==> src/rtl/issue_ctrl.sv <==
// rtl/issue_ctrl.sv - issue-stage FIFO with long-latency busy scoreboard and hazard hold
//
// Purpose: buffers decoded instructions, holds the FIFO head while it reads or
// writes a register with a long-latency write (load/mul/div) still in flight,
// and hands the head to execute under a valid/ready handshake.
//
// Ports:
//   clk, rst                  clock, synchronous active-low reset
//   dec_*                     decoder side: valid/ready, payload, operand and
//                             destination controls, is_long marker
//   iss_*                     execute side: valid/ready, head payload and controls
//   wb_valid, wb_addr         long-latency writeback clears the busy bit
//   flush                     empties the FIFO and the scoreboard next cycle
//   busy_vec                  scoreboard state (bit 0 always 0)
//   stall_cnt                 saturating count of hazard-stall cycles
module issue_ctrl #(
  parameter int DEPTH     = 2,
  parameter int PAYLOAD_W = 75,
  parameter int CNT_W     = 16
) (
  input  logic                 clk,
  input  logic                 rst,
  input  logic                 dec_valid,
  output logic                 dec_ready,
  input  logic [PAYLOAD_W-1:0] dec_payload,
  input  logic                 dec_reg1_read_en,
  input  logic [4:0]           dec_reg1_read_addr,
  input  logic                 dec_reg2_read_en,
  input  logic [4:0]           dec_reg2_read_addr,
  input  logic                 dec_reg_write_en,
  input  logic [4:0]           dec_reg_write_addr,
  input  logic                 dec_is_long,
  output logic                 iss_valid,
  input  logic                 iss_ready,
  output logic [PAYLOAD_W-1:0] iss_payload,
  output logic                 iss_reg1_read_en,
  output logic                 iss_reg2_read_en,
  output logic                 iss_reg_write_en,
  output logic [4:0]           iss_reg1_read_addr,
  output logic [4:0]           iss_reg2_read_addr,
  output logic [4:0]           iss_reg_write_addr,
  input  logic                 wb_valid,
  input  logic [4:0]           wb_addr,
  input  logic                 flush,
  output logic [31:0]          busy_vec,
  output logic [CNT_W-1:0]     stall_cnt
);

  localparam int AW    = (DEPTH > 1) ? $clog2(DEPTH) : 1;
  localparam int CW    = AW + 1;
  localparam int CTL_W = 19;
  localparam logic [CW-1:0] FULL_CNT = CW'(DEPTH);

  // Control bits of one entry: {r1en, r1a, r2en, r2a, wen, wa, is_long}
  logic [PAYLOAD_W-1:0] r_pay_mem [DEPTH];
  logic [CTL_W-1:0]     r_ctl_mem [DEPTH];

  logic [AW-1:0]    r_wr_ptr;
  logic [AW-1:0]    r_rd_ptr;
  logic [CW-1:0]    r_count;
  logic [31:0]      r_busy;
  logic [CNT_W-1:0] r_stall;

  logic             w_full;
  logic             w_empty;
  logic             w_enq;
  logic             w_deq;
  logic             w_hazard;
  logic [CTL_W-1:0] w_head_ctl;
  logic             w_h_r1en;
  logic [4:0]       w_h_r1a;
  logic             w_h_r2en;
  logic [4:0]       w_h_r2a;
  logic             w_h_wen;
  logic [4:0]       w_h_wa;
  logic             w_h_long;
  logic [31:0]      w_busy_nxt;

  assign w_full  = (r_count == FULL_CNT);
  assign w_empty = (r_count == '0);

  assign w_head_ctl = r_ctl_mem[r_rd_ptr];
  assign {w_h_r1en, w_h_r1a, w_h_r2en, w_h_r2a, w_h_wen, w_h_wa, w_h_long} = w_head_ctl;

  // Busy bit 0 is held at 0, so r0 never raises a hazard here.
  assign w_hazard = (w_h_r1en && r_busy[w_h_r1a]) ||
                    (w_h_r2en && r_busy[w_h_r2a]) ||
                    (w_h_wen  && r_busy[w_h_wa]);

  assign dec_ready = !w_full;
  assign iss_valid = !w_empty && !w_hazard && !flush;

  // Flush discards both sides of the handshake in its cycle.
  assign w_enq = dec_valid && !w_full && !flush;
  assign w_deq = iss_valid && iss_ready;

  assign iss_payload        = r_pay_mem[r_rd_ptr];
  assign iss_reg1_read_en   = w_h_r1en;
  assign iss_reg1_read_addr = w_h_r1a;
  assign iss_reg2_read_en   = w_h_r2en;
  assign iss_reg2_read_addr = w_h_r2a;
  assign iss_reg_write_en   = w_h_wen;
  assign iss_reg_write_addr = w_h_wa;

  assign busy_vec  = r_busy;
  assign stall_cnt = r_stall;

  // Clear first, then set: a new producer issued in the same cycle as the old
  // producer's writeback keeps the register busy.
  always_comb begin
    w_busy_nxt = r_busy;
    if (wb_valid) begin
      w_busy_nxt[wb_addr] = 1'b0;
    end
    if (w_deq && w_h_wen && w_h_long) begin
      w_busy_nxt[w_h_wa] = 1'b1;
    end
    w_busy_nxt[0] = 1'b0;
  end

  always_ff @(posedge clk) begin
    if (w_enq) begin
      r_pay_mem[r_wr_ptr] <= dec_payload;
      r_ctl_mem[r_wr_ptr] <= {dec_reg1_read_en, dec_reg1_read_addr,
                              dec_reg2_read_en, dec_reg2_read_addr,
                              dec_reg_write_en, dec_reg_write_addr,
                              dec_is_long};
    end
  end

  always_ff @(posedge clk) begin
    if (!rst) begin
      r_wr_ptr <= '0;
      r_rd_ptr <= '0;
      r_count  <= '0;
      r_busy   <= '0;
      r_stall  <= '0;
    end else begin
      if (!w_empty && w_hazard && !flush && (r_stall != {CNT_W{1'b1}})) begin
        r_stall <= r_stall + CNT_W'(1);
      end
      if (flush) begin
        r_wr_ptr <= '0;
        r_rd_ptr <= '0;
        r_count  <= '0;
        r_busy   <= '0;
      end else begin
        r_busy <= w_busy_nxt;
        if (w_enq) begin
          r_wr_ptr <= r_wr_ptr + AW'(1);
        end
        if (w_deq) begin
          r_rd_ptr <= r_rd_ptr + AW'(1);
        end
        case ({w_enq, w_deq})
          2'b10:   r_count <= r_count + CW'(1);
          2'b01:   r_count <= r_count - CW'(1);
          default: r_count <= r_count;
        endcase
      end
    end
  end

endmodule

==> config.mk <==
export PLATFORM = asap7
export DESIGN_NAME = issue_ctrl
export DESIGN_NICKNAME = d
export VERILOG_FILES = /design/src/rtl/issue_ctrl.sv
export SDC_FILE = /design/constraint.sdc
export NUM_CORES = 1
export LEC_CHECK = 0
export BUFFER_PORTS_ARGS = -buffer_cell BUFx2_ASAP7_75t_R
export CAP_MARGIN = 20
export CORE_ASPECT_RATIO = 0.8
export CORE_MARGIN = 0.5
export CORE_UTILIZATION = 57
export CORNER = TC
export DETAILED_ROUTE_END_ITERATION = 6
export GPL_TIMING_DRIVEN = 0
export HOLD_SLACK_MARGIN = 5.0
export PLACE_DENSITY_LB_ADDON = 0.12
export SETUP_SLACK_MARGIN = 5.0
export SLEW_MARGIN = 40
export SYNTH_ARGS = -nofsm -noshare
export SYNTH_HDL_FRONTEND = slang
export SYNTH_SLANG_ARGS = --single-unit
==> constraint.sdc <==
# times in ps, capacitances in fF
create_clock -name clk -period 470 [get_ports clk]
set_input_delay 0 -clock clk [delete_from_list [all_inputs] [get_ports clk]]
set_output_delay 0 -clock clk [all_outputs]
set_load 2 [all_outputs]
After elaboration in Yosys (flattened, before gate mapping)
Memories as Yosys holds them, arrays and structs flattened. A register that Yosys moved wholly into a read port is not among the register bits.
Index checks and enable logic that the tools add are counted.
{"block": "word_totals", "ram_bits": 188, "ff_bits": 52, "input_bits": 105, "output_inout_bits": 143, "mem_count": 2}
{"name": "r_pay_mem", "words": 2, "word_bits": 75, "read_ports": 1, "rd_ports_with_merged_regs": 1, "write_ports": 1, "line": "55", "rtl": "logic [PAYLOAD_W-1:0] r_pay_mem [DEPTH];"}
{"name": "r_ctl_mem", "words": 2, "word_bits": 19, "read_ports": 1, "rd_ports_with_merged_regs": 1, "write_ports": 1, "line": "56", "rtl": "logic [CTL_W-1:0] r_ctl_mem [DEPTH];"}
{"block": "classes", "eq_ne": 4, "n_lt_le_gt_ge": 6, "add_sub_neg": 5, "n_bitwise": 4, "n_mux": 19, "reduce_logical": 24}
{"op": "2-to-1 mux 32 bit", "count": 2}
{"op": "AND 32 bit", "count": 1}
{"op": "NOT 32 bit", "count": 1}
{"op": "bitwise OR 32 bit", "count": 1}
{"op": "< comparator 5 x 6 -> 1 bit, second input constant", "count": 4}
{"op": "adder 16 x 1 -> 16 bit, second input constant", "count": 1}
{"op": "!= test 16 bit, second input constant", "count": 1}
{"op": "binary-select mux 1 bit (select 5 bit)", "count": 3}
{"op": "logical AND 1 bit", "count": 15}
{"op": "2-to-1 mux 1 bit", "count": 11}
{"op": "demux 1 bit (select 5 bit)", "count": 2}
{"op": ">= comparator 5 x 1 -> 1 bit, second input constant", "count": 2}
{"op": "== test 2 bit, second input constant", "count": 2}
{"op": "logical NOT 1 bit", "count": 4}
{"op": "case mux 2 bit (2 select lines)", "count": 1}
{"op": "adder 1 bit, second input constant", "count": 2}
{"op": "adder 2 x 1 -> 2 bit, second input constant", "count": 1}
{"op": "== test 2 x 1 -> 1 bit, second input constant", "count": 1}
{"op": "logical NOT 2 bit", "count": 1}
{"op": "logical OR 1 bit", "count": 2}
{"op": "nonzero test 2 bit", "count": 1}
{"op": "OR reduction 2 bit", "count": 1}
{"op": "subtractor 2 x 1 -> 2 bit, second input constant", "count": 1}
{"op": "NOT 1 bit", "count": 1}

Logic depth before layout (Yosys ltp)
Gate-level depths: netlist of the first run.
{"block": "logic_depth", "ltp_word": 12, "mapped_depth": 13, "mapped_depth_nobuf": 10}

Least setup slack after synthesis of the first run
OpenSTA, ideal clock, no wires.
{"block": "synth_path", "path_kind": "register -> register", "start": "register r_stall[0], in the netlist stall_cnt[0]", "end": "register r_stall[1], in the netlist stall_cnt[1]", "path_buffers": 1, "required_time_ps": 449.9, "arrival_ps": 425.8, "path_slack_ps": 24.0, "period_less_slack_ps": 446.0, "path_stages_with_launch": 11, "setup_time_ps": 20.1, "cell_sequence": "DFFHQNx1 -> OR4x1 -> OR3x1 -> OR5x1 -> OR4x1 -> OR3x1 -> OA21x2 -> OA31x2 -> BUFx6f -> NAND2x1 -> AND3x2"}
{"block": "synth_between", "elab_chain_cells": 2}
{"item": "start, declared", "line": "62", "rtl": "logic [CNT_W-1:0] r_stall;"}
{"item": "start signal, assigned", "line": "140", "rtl": "r_stall <= r_stall + CNT_W'(1);"}
{"item": "branches (longest 2 deep; another with adder 16 x 1 -> 16 bit)"}
Parallel ways; which one is timed is not known.
A chain may end at the register's enable or synchronous reset.

==> run summary, run 1 <==
Pwr
- **IR Drop Worst-Case VDD** 2760 uV
- **internal power contribution** 1.36 mW
- **share of total power in combinational logic** 0.313
- **switching power total** 544 uW
- **PwrDens** 7680 mW/mm^2
- **relative contribution of the clock network to total power** 0.258
- **static leakage** 231 nW
- **switching part of the total power** 0.286
- **part of the power in registers** 0.429

Clock tree
- **Max H-tree Level** 1
- **buffer depth of the longest clock path** 3
- **CTS Sinks** 240
- **worst skew pair latency** 100 ps
- **CTS tree** done
- **Clock transition at path regs** 17 ps
- **cts bufs inserted** 28
- **Root Driver** BUFx4_ASAP7_75t_R

Timing
- **final slew viol count** 0
- **share of the clock period used by the worst path after layout** 1.04
- **Worst Skew** 7.45 ps
- **final sum of negative setup slack** -28.5 ps
- **headroom to the max-slew limit** 0.787
- **final-report hold violation count** 0
- **unrepaired setup endpoints after global routing** true
- **Worst-Margin Slew** 68.1 ps
- **maximum operating frequency** 2050 MHz
- **final setup violation count** 8
- **Final WS setup** -16.8 ps
- **final worst path period need** 487 ps

Detailed routing
- **drt total wl** 5330 um
- **via count normalized by instance count** 7.11
- **Final ANT Viol Nets** 0
- **post-route DRC violation count** 0
- **Initial DRC Count** 397
- **DR pass1 iterations** 4
- **total vias in the final route** 17300
- **average wire length per cell after detail routing** 2.19 um

Finish
- **FF+latch area** 70.0 sq um
- **synthesis-to-layout area growth** 44.2%
- **final-layout fill cell count** 1255
- **fraction of layout instances using a drive strength above 1** 0.578
- **number of nets in the finished design** 2408
- **final core occ** 0.833
- **commonest non-fill, non-tap cells in the layout** BUFx2_ASAP7_75t_R (926), AO21x1_ASAP7_75t_R (243), DFFHQNx1_ASAP7_75t_R (240)
- **Ant. Diodes** 0
- **area taken by multi-input logic gates** 88.0 sq um
- **leading cell type in the layout, fill and taps excluded** BUFx2_ASAP7_75t_R

Critical path
- **Register-to-Register Setup Slack** -4 ps
- **Crit path arrival time** 487 ps
- **element type at the critical path start** flip-flop
- **type of the worst setup path** reg2out
- **endpoint required time on the critical path** 470 ps
- **CP Capture Type** output pin
- **biggest fanout along the worst timing path** 8

Floorplanning
- **chip height** 16.5 um
- **die area** 338 sq um
- **initial core utilization** 0.578
- **die width** 20.4 um
- **Top Ports** 248
- **core region area** 298 sq um
- **row cnt** 57

Synth
- **cell types with the largest area share after synthesis** DFFHQNx1_ASAP7_75t_R (41%), AO21x1_ASAP7_75t_R (13%), AND2x2_ASAP7_75t_R (6.4%)
- **Synth Area per Inst** 0.123 sq um
- **proportion of netlist area held by the largest area contributor** 0.407
- **Cell Area, Synth** 172 sq um
- **total of flip-flops plus latches after synthesis** 240
- **synthesized instance count** 1397
- **Post-synth top flop** DFFHQNx1_ASAP7_75t_R
- **number of warning messages in the yosys log** 1
- **cell type with the largest total area after synthesis** DFFHQNx1_ASAP7_75t_R
- **async set or reset register ratio after synthesis** 0
- **proportion of synthesized chip area in sequential cells** 0.407
- **number of different library cells in the post-synthesis netlist** 43
- **Net Count, Synth** 1502

Place
- **# port buffers** 243
- **routability-driven placement congestion ratio** 0.639
- **Detailed Place HPWL** 3000 um

Run status
- **violations in the final reports** negative setup slack
- **status** complete, but fails checks

Global route
- **total overflow reported by the global router** 0
- **global-route wire length before repair** 7020 um
- **total routing resource utilization after global routing** 0.159
- **vias in the first global route** 14400
- **maximum number of pins on one net before global-route repair** 14

Min path
- **classification of the worst-slack hold path** in2reg

Job
- **maximum capacitance violations** 0

==> flip-flops by register name (all words and copies together), names as in the netlist, named ones only <==
name	flops
busy_vec	31
r_pay_mem	150
r_count	2
r_ctl_mem	38
r_rd_ptr	1
r_wr_ptr	1
stall_cnt	16
==> worst max-delay path, cell delays in order, from the launching register on <==
cell                  delay, ps
DFFHQNx1_ASAP7_75t_R         59
BUFx6f_ASAP7_75t_R           29
BUFx4f_ASAP7_75t_R           25
NAND2x2_ASAP7_75t_R          13
OAI21x1_ASAP7_75t_R          27
BUFx6f_ASAP7_75t_R           29
AO211x2_ASAP7_75t_R          24
OA211x2_ASAP7_75t_R          35
OR4x1_ASAP7_75t_R            43
AO22x2_ASAP7_75t_R           33
AND3x1_ASAP7_75t_R           21
AND2x2_ASAP7_75t_R           21
BUFx3_ASAP7_75t_R            19
==> logic make-up after synthesis <==
group | after synthesis | synth area share
other cells | 1 | 0.000254
simple gates | 421 | 0.218
buf+inv | 256 | 0.0827
flops | 240 | 0.407
xor+xnor | 4 | 0.00373
compound gates | 475 | 0.288
==> power groups by stage <==
stage	clock, mW	sequential, mW	combinational, mW
final	0.491	0.817	0.595
after global routing	0.508	0.820	0.614
after CTS	0.485	0.813	0.538
after detailed placement	0	0.832	0.445
after global placement	0	0.831	0.442
after floorplan	0	0.827	0.349
==> final timing paths <==
kind	startpoint	endpoint	depth (start not counted)
max	flip-flop	iss_valid	12
min	dec_reg_write_addr[2]	r_ctl_mem[1][3]	7
max reg2reg	flip-flop	busy_vec[2]	13
min reg2reg	r_pay_mem[1][22]	r_pay_mem[1][22]	2
==> metal layers <==
| metal | vias up | routed length (um) | global-route usage | share of wire |
|---|---|---|---|---|
| M7 | - | 2 | 0 | 0.00038 |
| M1 | 6486 | - | - | - |
| M3 | 1612 | 2620 | 0.306 | 0.49 |
| M4 | 210 | 790 | 0.0496 | 0.15 |
| M5 | 2 | 151 | 0.0280 | 0.028 |
| M6 | 2 | 5 | 0 | 0.00094 |
| M2 | 9013 | 1760 | 0.396 | 0.33 |
==> timing repair <==
item | 4_1_cts | 5_1_grt
gates resized for setup | 21 | 11
hold endpoints to repair | 240 | 183
gates cloned | 2 | 0
endpoints found under the setup margin | 55 | 109
hold buffers | 369 | 228
setup buffers | 24 | 10
pin swaps | 14 | 40
==> Yosys cell counts, types with 3 or more instances <==
master	number
AO21x1_ASAP7_75t_R	246
DFFHQNx1_ASAP7_75t_R	240
INVx1_ASAP7_75t_R	163
AND2x2_ASAP7_75t_R	125
NAND2x1_ASAP7_75t_R	112
NOR2x1_ASAP7_75t_R	111
OA21x2_ASAP7_75t_R	90
BUFx2_ASAP7_75t_R	80
OA211x2_ASAP7_75t_R	60
AO32x1_ASAP7_75t_R	21
OR3x1_ASAP7_75t_R	21
AND3x1_ASAP7_75t_R	17
OR4x1_ASAP7_75t_R	15
AO211x2_ASAP7_75t_R	12
OAI21x1_ASAP7_75t_R	12
AOI211x1_ASAP7_75t_R	8
AOI21x1_ASAP7_75t_R	7
AND4x1_ASAP7_75t_R	6
AND3x2_ASAP7_75t_R	4
BUFx3_ASAP7_75t_R	4
OR2x2_ASAP7_75t_R	4
XNOR2x2_ASAP7_75t_R	4
AND4x2_ASAP7_75t_R	3
AO22x1_ASAP7_75t_R	3
BUFx6f_ASAP7_75t_R	3
INVx2_ASAP7_75t_R	3
OA33x2_ASAP7_75t_R	3
==> through the flow <==
stage | total power, mW | hold WS [ps] | instance area (sq um) | instances | worst slack, ps
after floorplan | 1.18 | 8.20 | 172 | 1397 | 24.0
after global placement | 1.27 | 26.1 | 193 | 1754 | -31.7
after detailed placement | 1.28 | 26.3 | 193 | 1754 | -31.5
after CTS | 1.84 | -60.8 | 230 | 2198 | -13.2
after global routing | 1.94 | 5.18 | 248 | 2436 | -28.9
final | 1.90 | 9.22 | 248 | 2436 | -16.8
==> area by class of cell <==
cell class	instances	area share
plain buffers	88	0.0291
clock buffers	48	0.0279
clock inverters	1	0.000412
inverters	168	0.0302
multi-input cells	900	0.355
flip-flops and latches	240	0.282
well taps	114	0.0134
tie cells	1	0.000176
repair buffers	876	0.261
Power figures use the tool's default switching activity.
==> run 2, diff against run 1 <==
--- a/config.mk
+++ b/config.mk
@@ -14,7 +14,7 @@
 export DETAILED_ROUTE_END_ITERATION = 6
 export GPL_TIMING_DRIVEN = 0
 export HOLD_SLACK_MARGIN = 5.0
-export PLACE_DENSITY_LB_ADDON = 0.12
+export PLACE_DENSITY = 0.82
 export SETUP_SLACK_MARGIN = 5.0
 export SLEW_MARGIN = 40
 export SYNTH_ARGS = -nofsm -noshare
==> run 2 against run 1 <==
Compared with the run above: the run still ends with negative setup slack unresolved; highest routed layer is now M6; core utilization is 0.16 points lower; first-iteration DRC count is 5.8% higher; maximum frequency is 0.13% lower; register-to-register slack better by 9.7 ps; critical path type unchanged; die area stayed put; non-clock buffer count is 11 lower; clock power is 2% lower; clock-buffer cell count stayed put; largest power group unchanged.
==> run summary, run 2 (synthesis gave the netlist of run 1 again) <==
Pwr
- **PwrDens** 7690 mW/mm^2, was 7680 mW/mm^2
- **static leakage** 231 nW, about the same
- **IR Drop Worst-Case VDD** 3140 uV, was 2760 uV

Timing
- **WHS** 8.48 ps, was 9.22 ps
- **maximum operating frequency** 2050 MHz, about the same
- **headroom to the max-slew limit** 0.781, was 0.787
- **final worst path period need** 487 ps, about the same
- **Final WS setup** -17.5 ps, was -16.8 ps
- **final-report hold violation count** 0, unchanged
- **unrepaired setup endpoints after global routing** true, unchanged
- **Worst-Margin Slew** 70.2 ps, was 68.1 ps
- **share of the clock period used by the worst path after layout** 1.04, about the same
- **final setup violation count** 1, was 8
- **final slew viol count** 0, unchanged
- **Worst Skew** 7.97 ps, was 7.45 ps

Global route
- **total overflow reported by the global router** 0, unchanged
- **vias in the first global route** 14800, was 14400
- **total routing resource utilization after global routing** 0.170, was 0.159
- **global-route wire length before repair** 7450 um, was 7020 um
- **maximum number of pins on one net before global-route repair** 14, unchanged

Floorplanning
- **core region area** 298 sq um, unchanged
- **die width** 20.4 um, unchanged
- **die area** 338 sq um, unchanged
- **chip height** 16.5 um, unchanged
- **initial core utilization** 0.578, unchanged
- **row cnt** 57, unchanged
- **Top Ports** 248, unchanged

Critical path
- **Register-to-Register Setup Slack** 6 ps, was -4 ps
- **termination of the worst setup path** iss_valid, unchanged
- **endpoint required time on the critical path** 470 ps, about the same
- **Reg-to-Reg End** busy_vec[3], was busy_vec[2]
- **biggest fanout along the worst timing path** 6, was 8
- **type of the worst setup path** reg2out, unchanged
- **crit-path max cell delay** 60 ps, was 59 ps
- **cells traversed along the worst timing path** BUFx6f, BUFx12f, BUFx12f, NOR2x1, AO32x1, AO32x1, OAI21x1, AND4x2, AO21x2, AND3x1, AND2x2, BUFx6f, was BUFx6f, BUFx4f, NAND2x2, OAI21x1, BUFx6f, AO211x2, OA211x2, OR4x1, AO22x2, AND3x1, AND2x2, BUFx3
- **Crit path arrival time** 487 ps, about the same
- **CP Capture Type** output pin, unchanged
- **master of the slowest instance on the critical path** DFFHQNx1_ASAP7_75t_R, unchanged
- **element type at the critical path start** flip-flop, unchanged
- **number of cells on the worst reg-to-reg path** 12, was 13

Job
- **maximum capacitance violations** 0, unchanged

Detailed routing
- **total vias in the final route** 17700, was 17300
- **post-route DRC violation count** 0, unchanged
- **Final ANT Viol Nets** 0, unchanged
- **average wire length per cell after detail routing** 2.37 um, was 2.19 um
- **Initial DRC Count** 420, was 397
- **via count normalized by instance count** 7.30, was 7.11
- **DR pass1 iterations** 4, unchanged
- **drt total wl** 5740 um, was 5330 um

Clock tree
- **buffer depth of the longest clock path** 3, unchanged
- **Root Driver** BUFx4_ASAP7_75t_R, unchanged
- **Clock transition at path regs** 17 ps, about the same
- **CTS tree** done, unchanged
- **cts bufs inserted** 28, unchanged
- **Max H-tree Level** 1, unchanged
- **CTS Sinks** 240, unchanged
- **worst skew pair latency** 101 ps, was 100 ps

Place
- **routability-driven placement congestion ratio** 0.619, was 0.639
- **# port buffers** 243, unchanged
- **post-place instance area** 193 sq um, unchanged
- **Detailed Place HPWL** 3040 um, was 3000 um

Finish
- **number of nets in the finished design** 2397, was 2408
- **commonest non-fill, non-tap cells in the layout** BUFx2_ASAP7_75t_R (910), AO21x1_ASAP7_75t_R (242), DFFHQNx1_ASAP7_75t_R (240), was BUFx2_ASAP7_75t_R (926), AO21x1_ASAP7_75t_R (243), DFFHQNx1_ASAP7_75t_R (240)
- **leading cell type in the layout, fill and taps excluded** BUFx2_ASAP7_75t_R, unchanged
- **Post-Layout Inst Area** 247 sq um, was 248 sq um
- **number of flip-flops in the largest register** 150, unchanged
- **Ant. Diodes** 0, unchanged
- **fraction of layout instances using a drive strength above 1** 0.576, was 0.578
- **final-layout fill cell count** 1140, was 1255
- **Biggest register** r_pay_mem, unchanged
- **area taken by multi-input logic gates** 88.1 sq um, was 88.0 sq um
- **synthesis-to-layout area growth** 43.9%, was 44.2%
- **FF+latch area** 70.0 sq um, unchanged

Run status
- **violations in the final reports** negative setup slack, unchanged
- **status** complete, but fails checks, unchanged

Min path
- **classification of the worst-slack hold path** in2reg, unchanged

-- run 2: changes by cell type in the layout (fill, tap and decap cells not counted) --
cell / before / now
BUFx2_ASAP7_75t_R: 926 / 910
BUFx3_ASAP7_75t_R: 36 / 29
BUFx4f_ASAP7_75t_R: 8 / 15
BUFx6f_ASAP7_75t_R: 9 / 15
AO21x1_ASAP7_75t_R: 243 / 242
AO21x2_ASAP7_75t_R: 4 / 5
BUFx10_ASAP7_75t_R: 1 / 0
BUFx12f_ASAP7_75t_R: 2 / 3
BUFx24_ASAP7_75t_R: 1 / 0
INVx3_ASAP7_75t_R: 1 / 2
INVx5_ASAP7_75t_R: 2 / 1
-- run 2: power breakdown --
group / total, mW / internal, mW / switching (mW) / leakage (nW)
clock: 0.482 / 0.259 / 0.223 / 8.76
sequential: 0.818 / 0.758 / 0.0602 / 54.4
combinational: 0.602 / 0.328 / 0.274 / 168
-- run 2: metrics by stage --
stage / worst slack, ps / instances / total power, mW / setup TNS, ps / utilization
2_1_floorplan: 24.0 / 1397 / 1.18 / 0 / -
3_3_place_gp: -27.2 / 1754 / 1.27 / -709 / 0.649
3_5_place_dp: -26.7 / 1754 / 1.28 / -697 / 0.649
4_1_cts: -4.49 / 2199 / 1.83 / -4.49 / 0.775
5_1_grt: -26.2 / 2425 / 1.94 / -396 / 0.832
6_report: -17.5 / 2425 / 1.90 / -17.5 / 0.832
-- run 2: worst min-delay path by stage --
| stage | from | slack (ps) | depth (start not counted) | endpoint |
|---|---|---|---|---|
| finish | dec_payload[74] | 8 | 7 | r_pay_mem[1][74] |
| global route | dec_payload[74] | 4 | 7 | r_pay_mem[1][74] |
| CTS | rst | -61 | 3 | stall_cnt[15] |
| detailed placement | dec_payload[11] | 26 | 2 | r_pay_mem[0][11] |
| global placement | dec_payload[4] | 26 | 2 | r_pay_mem[0][4] |
| floorplan | dec_is_long | 8 | 1 | r_ctl_mem[1][0] |
-- run 2: routing by layer --
| metal | wire, um | track usage | vias up |
|---|---|---|---|
| M1 | - | - | 6464 |
| M2 | 1760 | 0.405 | 9161 |
| M3 | 2900 | 0.341 | 1800 |
| M4 | 851 | 0.0496 | 273 |
| M5 | 225 | 0.0362 | 2 |
| M6 | 2 | 0 | 0 |
| M7 | 0 | 0 | - |
-- run 2: what timing repair did --
item,in CTS,in global routing
pin swaps,13,10
hold buffers,367,220
setup endpoints to repair,46,104
gates cloned,4,0
hold endpoints to repair,240,186
resized for setup,36,2
setup buffers,25,6
-- run 2: area by class of cell --
type	instances	share of cell area
tap	114	0.0134
clock buffer	48	0.0273
tie	1	0.000177
clock inverter	1	0.000295
multi-input combinational	900	0.356
sequential	240	0.283
timing repair buffer	865	0.260
buffer	88	0.0298
inverter	168	0.0303
-- run 2: critical path, delay by kind of cell (launching register included) --
kind                   cells  cell delay, ps
flip-flops                 1              60
AO/OA/AOI/OAI              4             130
AND/OR/NAND/NOR            4             105
buffers and inverters      4              84
==> run 3, diff against run 2 <==
--- a/config.mk
+++ b/config.mk
@@ -12,7 +12,6 @@
 export CORE_UTILIZATION = 57
 export CORNER = TC
 export DETAILED_ROUTE_END_ITERATION = 6
-export GPL_TIMING_DRIVEN = 0
 export HOLD_SLACK_MARGIN = 5.0
 export PLACE_DENSITY = 0.82
 export SETUP_SLACK_MARGIN = 5.0
==> run 3 against run 2 <==
Compared with the run above: the run still ends with negative setup slack unresolved; final cell count is 1.2% lower; core utilization is 0.26 points lower; combinational power decreased by 0.7%; critical path depth is the same; setup slack got worse by 30 ps; first-iteration DRC count fell by 8.1%; global-route usage shrank 1.8 points; design area decreased by 0.31%; non-clock buffer count shrank 30; clock power rose by 5.6%; sequential share of layout area increased by 0.10 points; critical path type unchanged; critical endpoint unchanged; highest routed layer is now M5.
==> run summary, run 3 (synthesis gave the netlist of run 1 again) <==
Timing
- **maximum operating frequency** 1930 MHz, was 2050 MHz
- **final slew viol count** 0, unchanged
- **final setup violation count** 33, was 1
- **headroom to the max-slew limit** 0.259, was 0.781
- **final worst path period need** 518 ps, was 487 ps
- **Worst Skew** 10.1 ps, was 7.97 ps
- **share of the clock period used by the worst path after layout** 1.10, was 1.04
- **unrepaired setup endpoints after global routing** true, unchanged
- **WHS** 9.95 ps, was 8.48 ps
- **Final WS setup** -47.6 ps, was -17.5 ps
- **Worst-Margin Slew** 237 ps, was 70.2 ps
- **final-report hold violation count** 0, unchanged

Clock tree
- **Max H-tree Level** 1, unchanged
- **buffer depth of the longest clock path** 3, unchanged
- **cts bufs inserted** 28, unchanged
- **Root Driver** BUFx4_ASAP7_75t_R, unchanged
- **CTS tree** done, unchanged
- **Clock transition at path regs** 17 ps, about the same
- **worst skew pair latency** 104 ps, was 101 ps
- **CTS Sinks** 240, unchanged

Critical path
- **Register-to-Register Setup Slack** -21 ps, was 6 ps
- **Reg-to-Reg End** busy_vec[1], was busy_vec[3]
- **Crit path arrival time** 518 ps, was 487 ps
- **CP Capture Type** output pin, unchanged
- **endpoint required time on the critical path** 470 ps, about the same
- **element type at the critical path start** flip-flop, unchanged
- **number of cells on the worst reg-to-reg path** 12, unchanged
- **type of the worst setup path** reg2out, unchanged
- **biggest fanout along the worst timing path** 7, was 6

Detailed routing
- **drt total wl** 5380 um, was 5740 um
- **routed length on M3** 2780 um, was 2900 um
- **average wire length per cell after detail routing** 2.24 um, was 2.37 um
- **routed length on M2** 1680 um, was 1760 um
- **via count normalized by instance count** 7.16, was 7.30
- **DR pass1 iterations** 5, was 4
- **Final ANT Viol Nets** 0, unchanged
- **post-route DRC violation count** 0, unchanged
- **sum of M4 wire segment lengths after detailed routing** 707 um, was 851 um
- **Initial DRC Count** 386, was 420
- **total vias in the final route** 17200, was 17700

Finish
- **final core occ** 0.829, was 0.832
- **Biggest register** r_pay_mem, unchanged
- **leading cell type in the layout, fill and taps excluded** BUFx2_ASAP7_75t_R, unchanged
- **final std cells w/o fill** 2397, was 2425
- **fraction of layout instances using a drive strength above 1** 0.568, was 0.576
- **Ant. Diodes** 0, unchanged
- **number of flip-flops in the largest register** 150, unchanged
- **commonest non-fill, non-tap cells in the layout** BUFx2_ASAP7_75t_R (869), AO21x1_ASAP7_75t_R (246), DFFHQNx1_ASAP7_75t_R (239), was BUFx2_ASAP7_75t_R (910), AO21x1_ASAP7_75t_R (242), DFFHQNx1_ASAP7_75t_R (240)
- **synthesis-to-layout area growth** 43.4%, was 43.9%
- **number of nets in the finished design** 2368, was 2397
- **Post-Layout Inst Area** 247 sq um, about the same

Floorplanning
- **Top Ports** 248, unchanged
- **die width** 20.4 um, unchanged
- **initial core utilization** 0.578, unchanged
- **row cnt** 57, unchanged
- **chip height** 16.5 um, unchanged
- **die area** 338 sq um, unchanged
- **core region area** 298 sq um, unchanged

Min path
- **classification of the worst-slack hold path** in2reg, unchanged
- **Min-Delay Startpoint** dec_reg_write_en, was dec_payload[74]
- **depth of the worst hold-timing path** 7, unchanged
- **Worst Hold End** r_ctl_mem[1][6], was r_pay_mem[1][74]

Pwr
- **static leakage** 230 nW, was 231 nW
- **IR Drop Worst-Case VDD** 3060 uV, was 3140 uV
- **final total power** 1.93 mW, was 1.90 mW
- **PwrDens** 7820 mW/mm^2, was 7690 mW/mm^2

Global route
- **maximum number of pins on one net before global-route repair** 123, was 14
- **global-route wire length before repair** 6820 um, was 7450 um
- **total routing resource utilization after global routing** 0.152, was 0.170
- **total overflow reported by the global router** 0, unchanged
- **vias in the first global route** 14200, was 14800

Run status
- **violations in the final reports** negative setup slack, unchanged
- **status** complete, but fails checks, unchanged

Job
- **maximum capacitance violations** 0, unchanged

Place
- **placed cell count** 1716, was 1754
- **post-place instance area** 192 sq um, was 193 sq um
- **routability-driven placement congestion ratio** 0.623, was 0.619
- **Detailed Place HPWL** 2710 um, was 3040 um
- **# port buffers** 246, was 243

## run 3: cell count changes in the layout (fill, tap and decap cells not counted), sizes merged
cell	change
BUF	-28
INV	-1
OA31	+1
## run 3: what timing repair did
item / in CTS / in global routing
setup buffers: 7 / 5
gates resized for setup: 11 / 1
gates cloned: 3 / 1
hold buffers: 358 / 257
setup endpoints to repair: 7 / 50
hold endpoints to repair: 240 / 198
pin swaps: 20 / 15
## run 3: worst max-delay path by stage
| stage | startpoint | endpoint | slack, ps | cells past startpoint |
|---|---|---|---|---|
| floorplan | stall_cnt[0] | stall_cnt[1] | 24 | 10 |
| global placement | flip-flop | busy_vec[2] | 12 | 11 |
| detailed placement | flip-flop | busy_vec[2] | 6 | 11 |
| CTS | flip-flop | iss_valid | -44 | 12 |
| global route | flip-flop | iss_valid | -59 | 12 |
| finish | flip-flop | iss_valid | -48 | 12 |
## run 3: layer usage
metal  track usage  share of wire  vias up
M1               -              -     6410
M2           0.359           0.31     8922
M3           0.312           0.52     1585
M4          0.0400           0.13      254
M5          0.0308          0.038        0
M6               0              0        0
M7               0              0        -
## run 3: power breakdown
part	internal, mW	total (mW)	leakage (nW)	switching [mW]
combinational	0.330	0.598	165	0.268
sequential	0.758	0.822	54.5	0.0638
clock	0.286	0.509	9.64	0.223
total	1.37	1.93	230	0.555
## run 3: critical path, cell delays in order (launching register included)
cell and delay, ps:
DFFHQNx3_ASAP7_75t_R 89, BUFx12f_ASAP7_75t_R 30, BUFx12f_ASAP7_75t_R 18, OAI21x1_ASAP7_75t_R 23, BUFx6f_ASAP7_75t_R 30, AOI211x1_ASAP7_75t_R 23, OA33x2_ASAP7_75t_R 40, AO221x1_ASAP7_75t_R 34
AO221x2_ASAP7_75t_R 40, BUFx3_ASAP7_75t_R 21, AND3x1_ASAP7_75t_R 19, AND2x2_ASAP7_75t_R 24, BUFx6f_ASAP7_75t_R 18
## run 3: per-stage QoR
step,setup slack (ps),TNS [ps]
finish,-47.6,-409
global route,-59.1,-727
CTS,-44.1,-62.2
floorplan,24.0,0
global placement,11.7,0
detailed placement,5.83,0
## run 3: layout make-up
class,instances,area [sq um]
tap,114,3.32
clock buffer,50,7.35
sequential,240,70.0
multi-input combinational,901,88.0
timing repair buffer,923,70.5
fill,1054,50.9
inverter,168,7.51
tie,1,0.0437
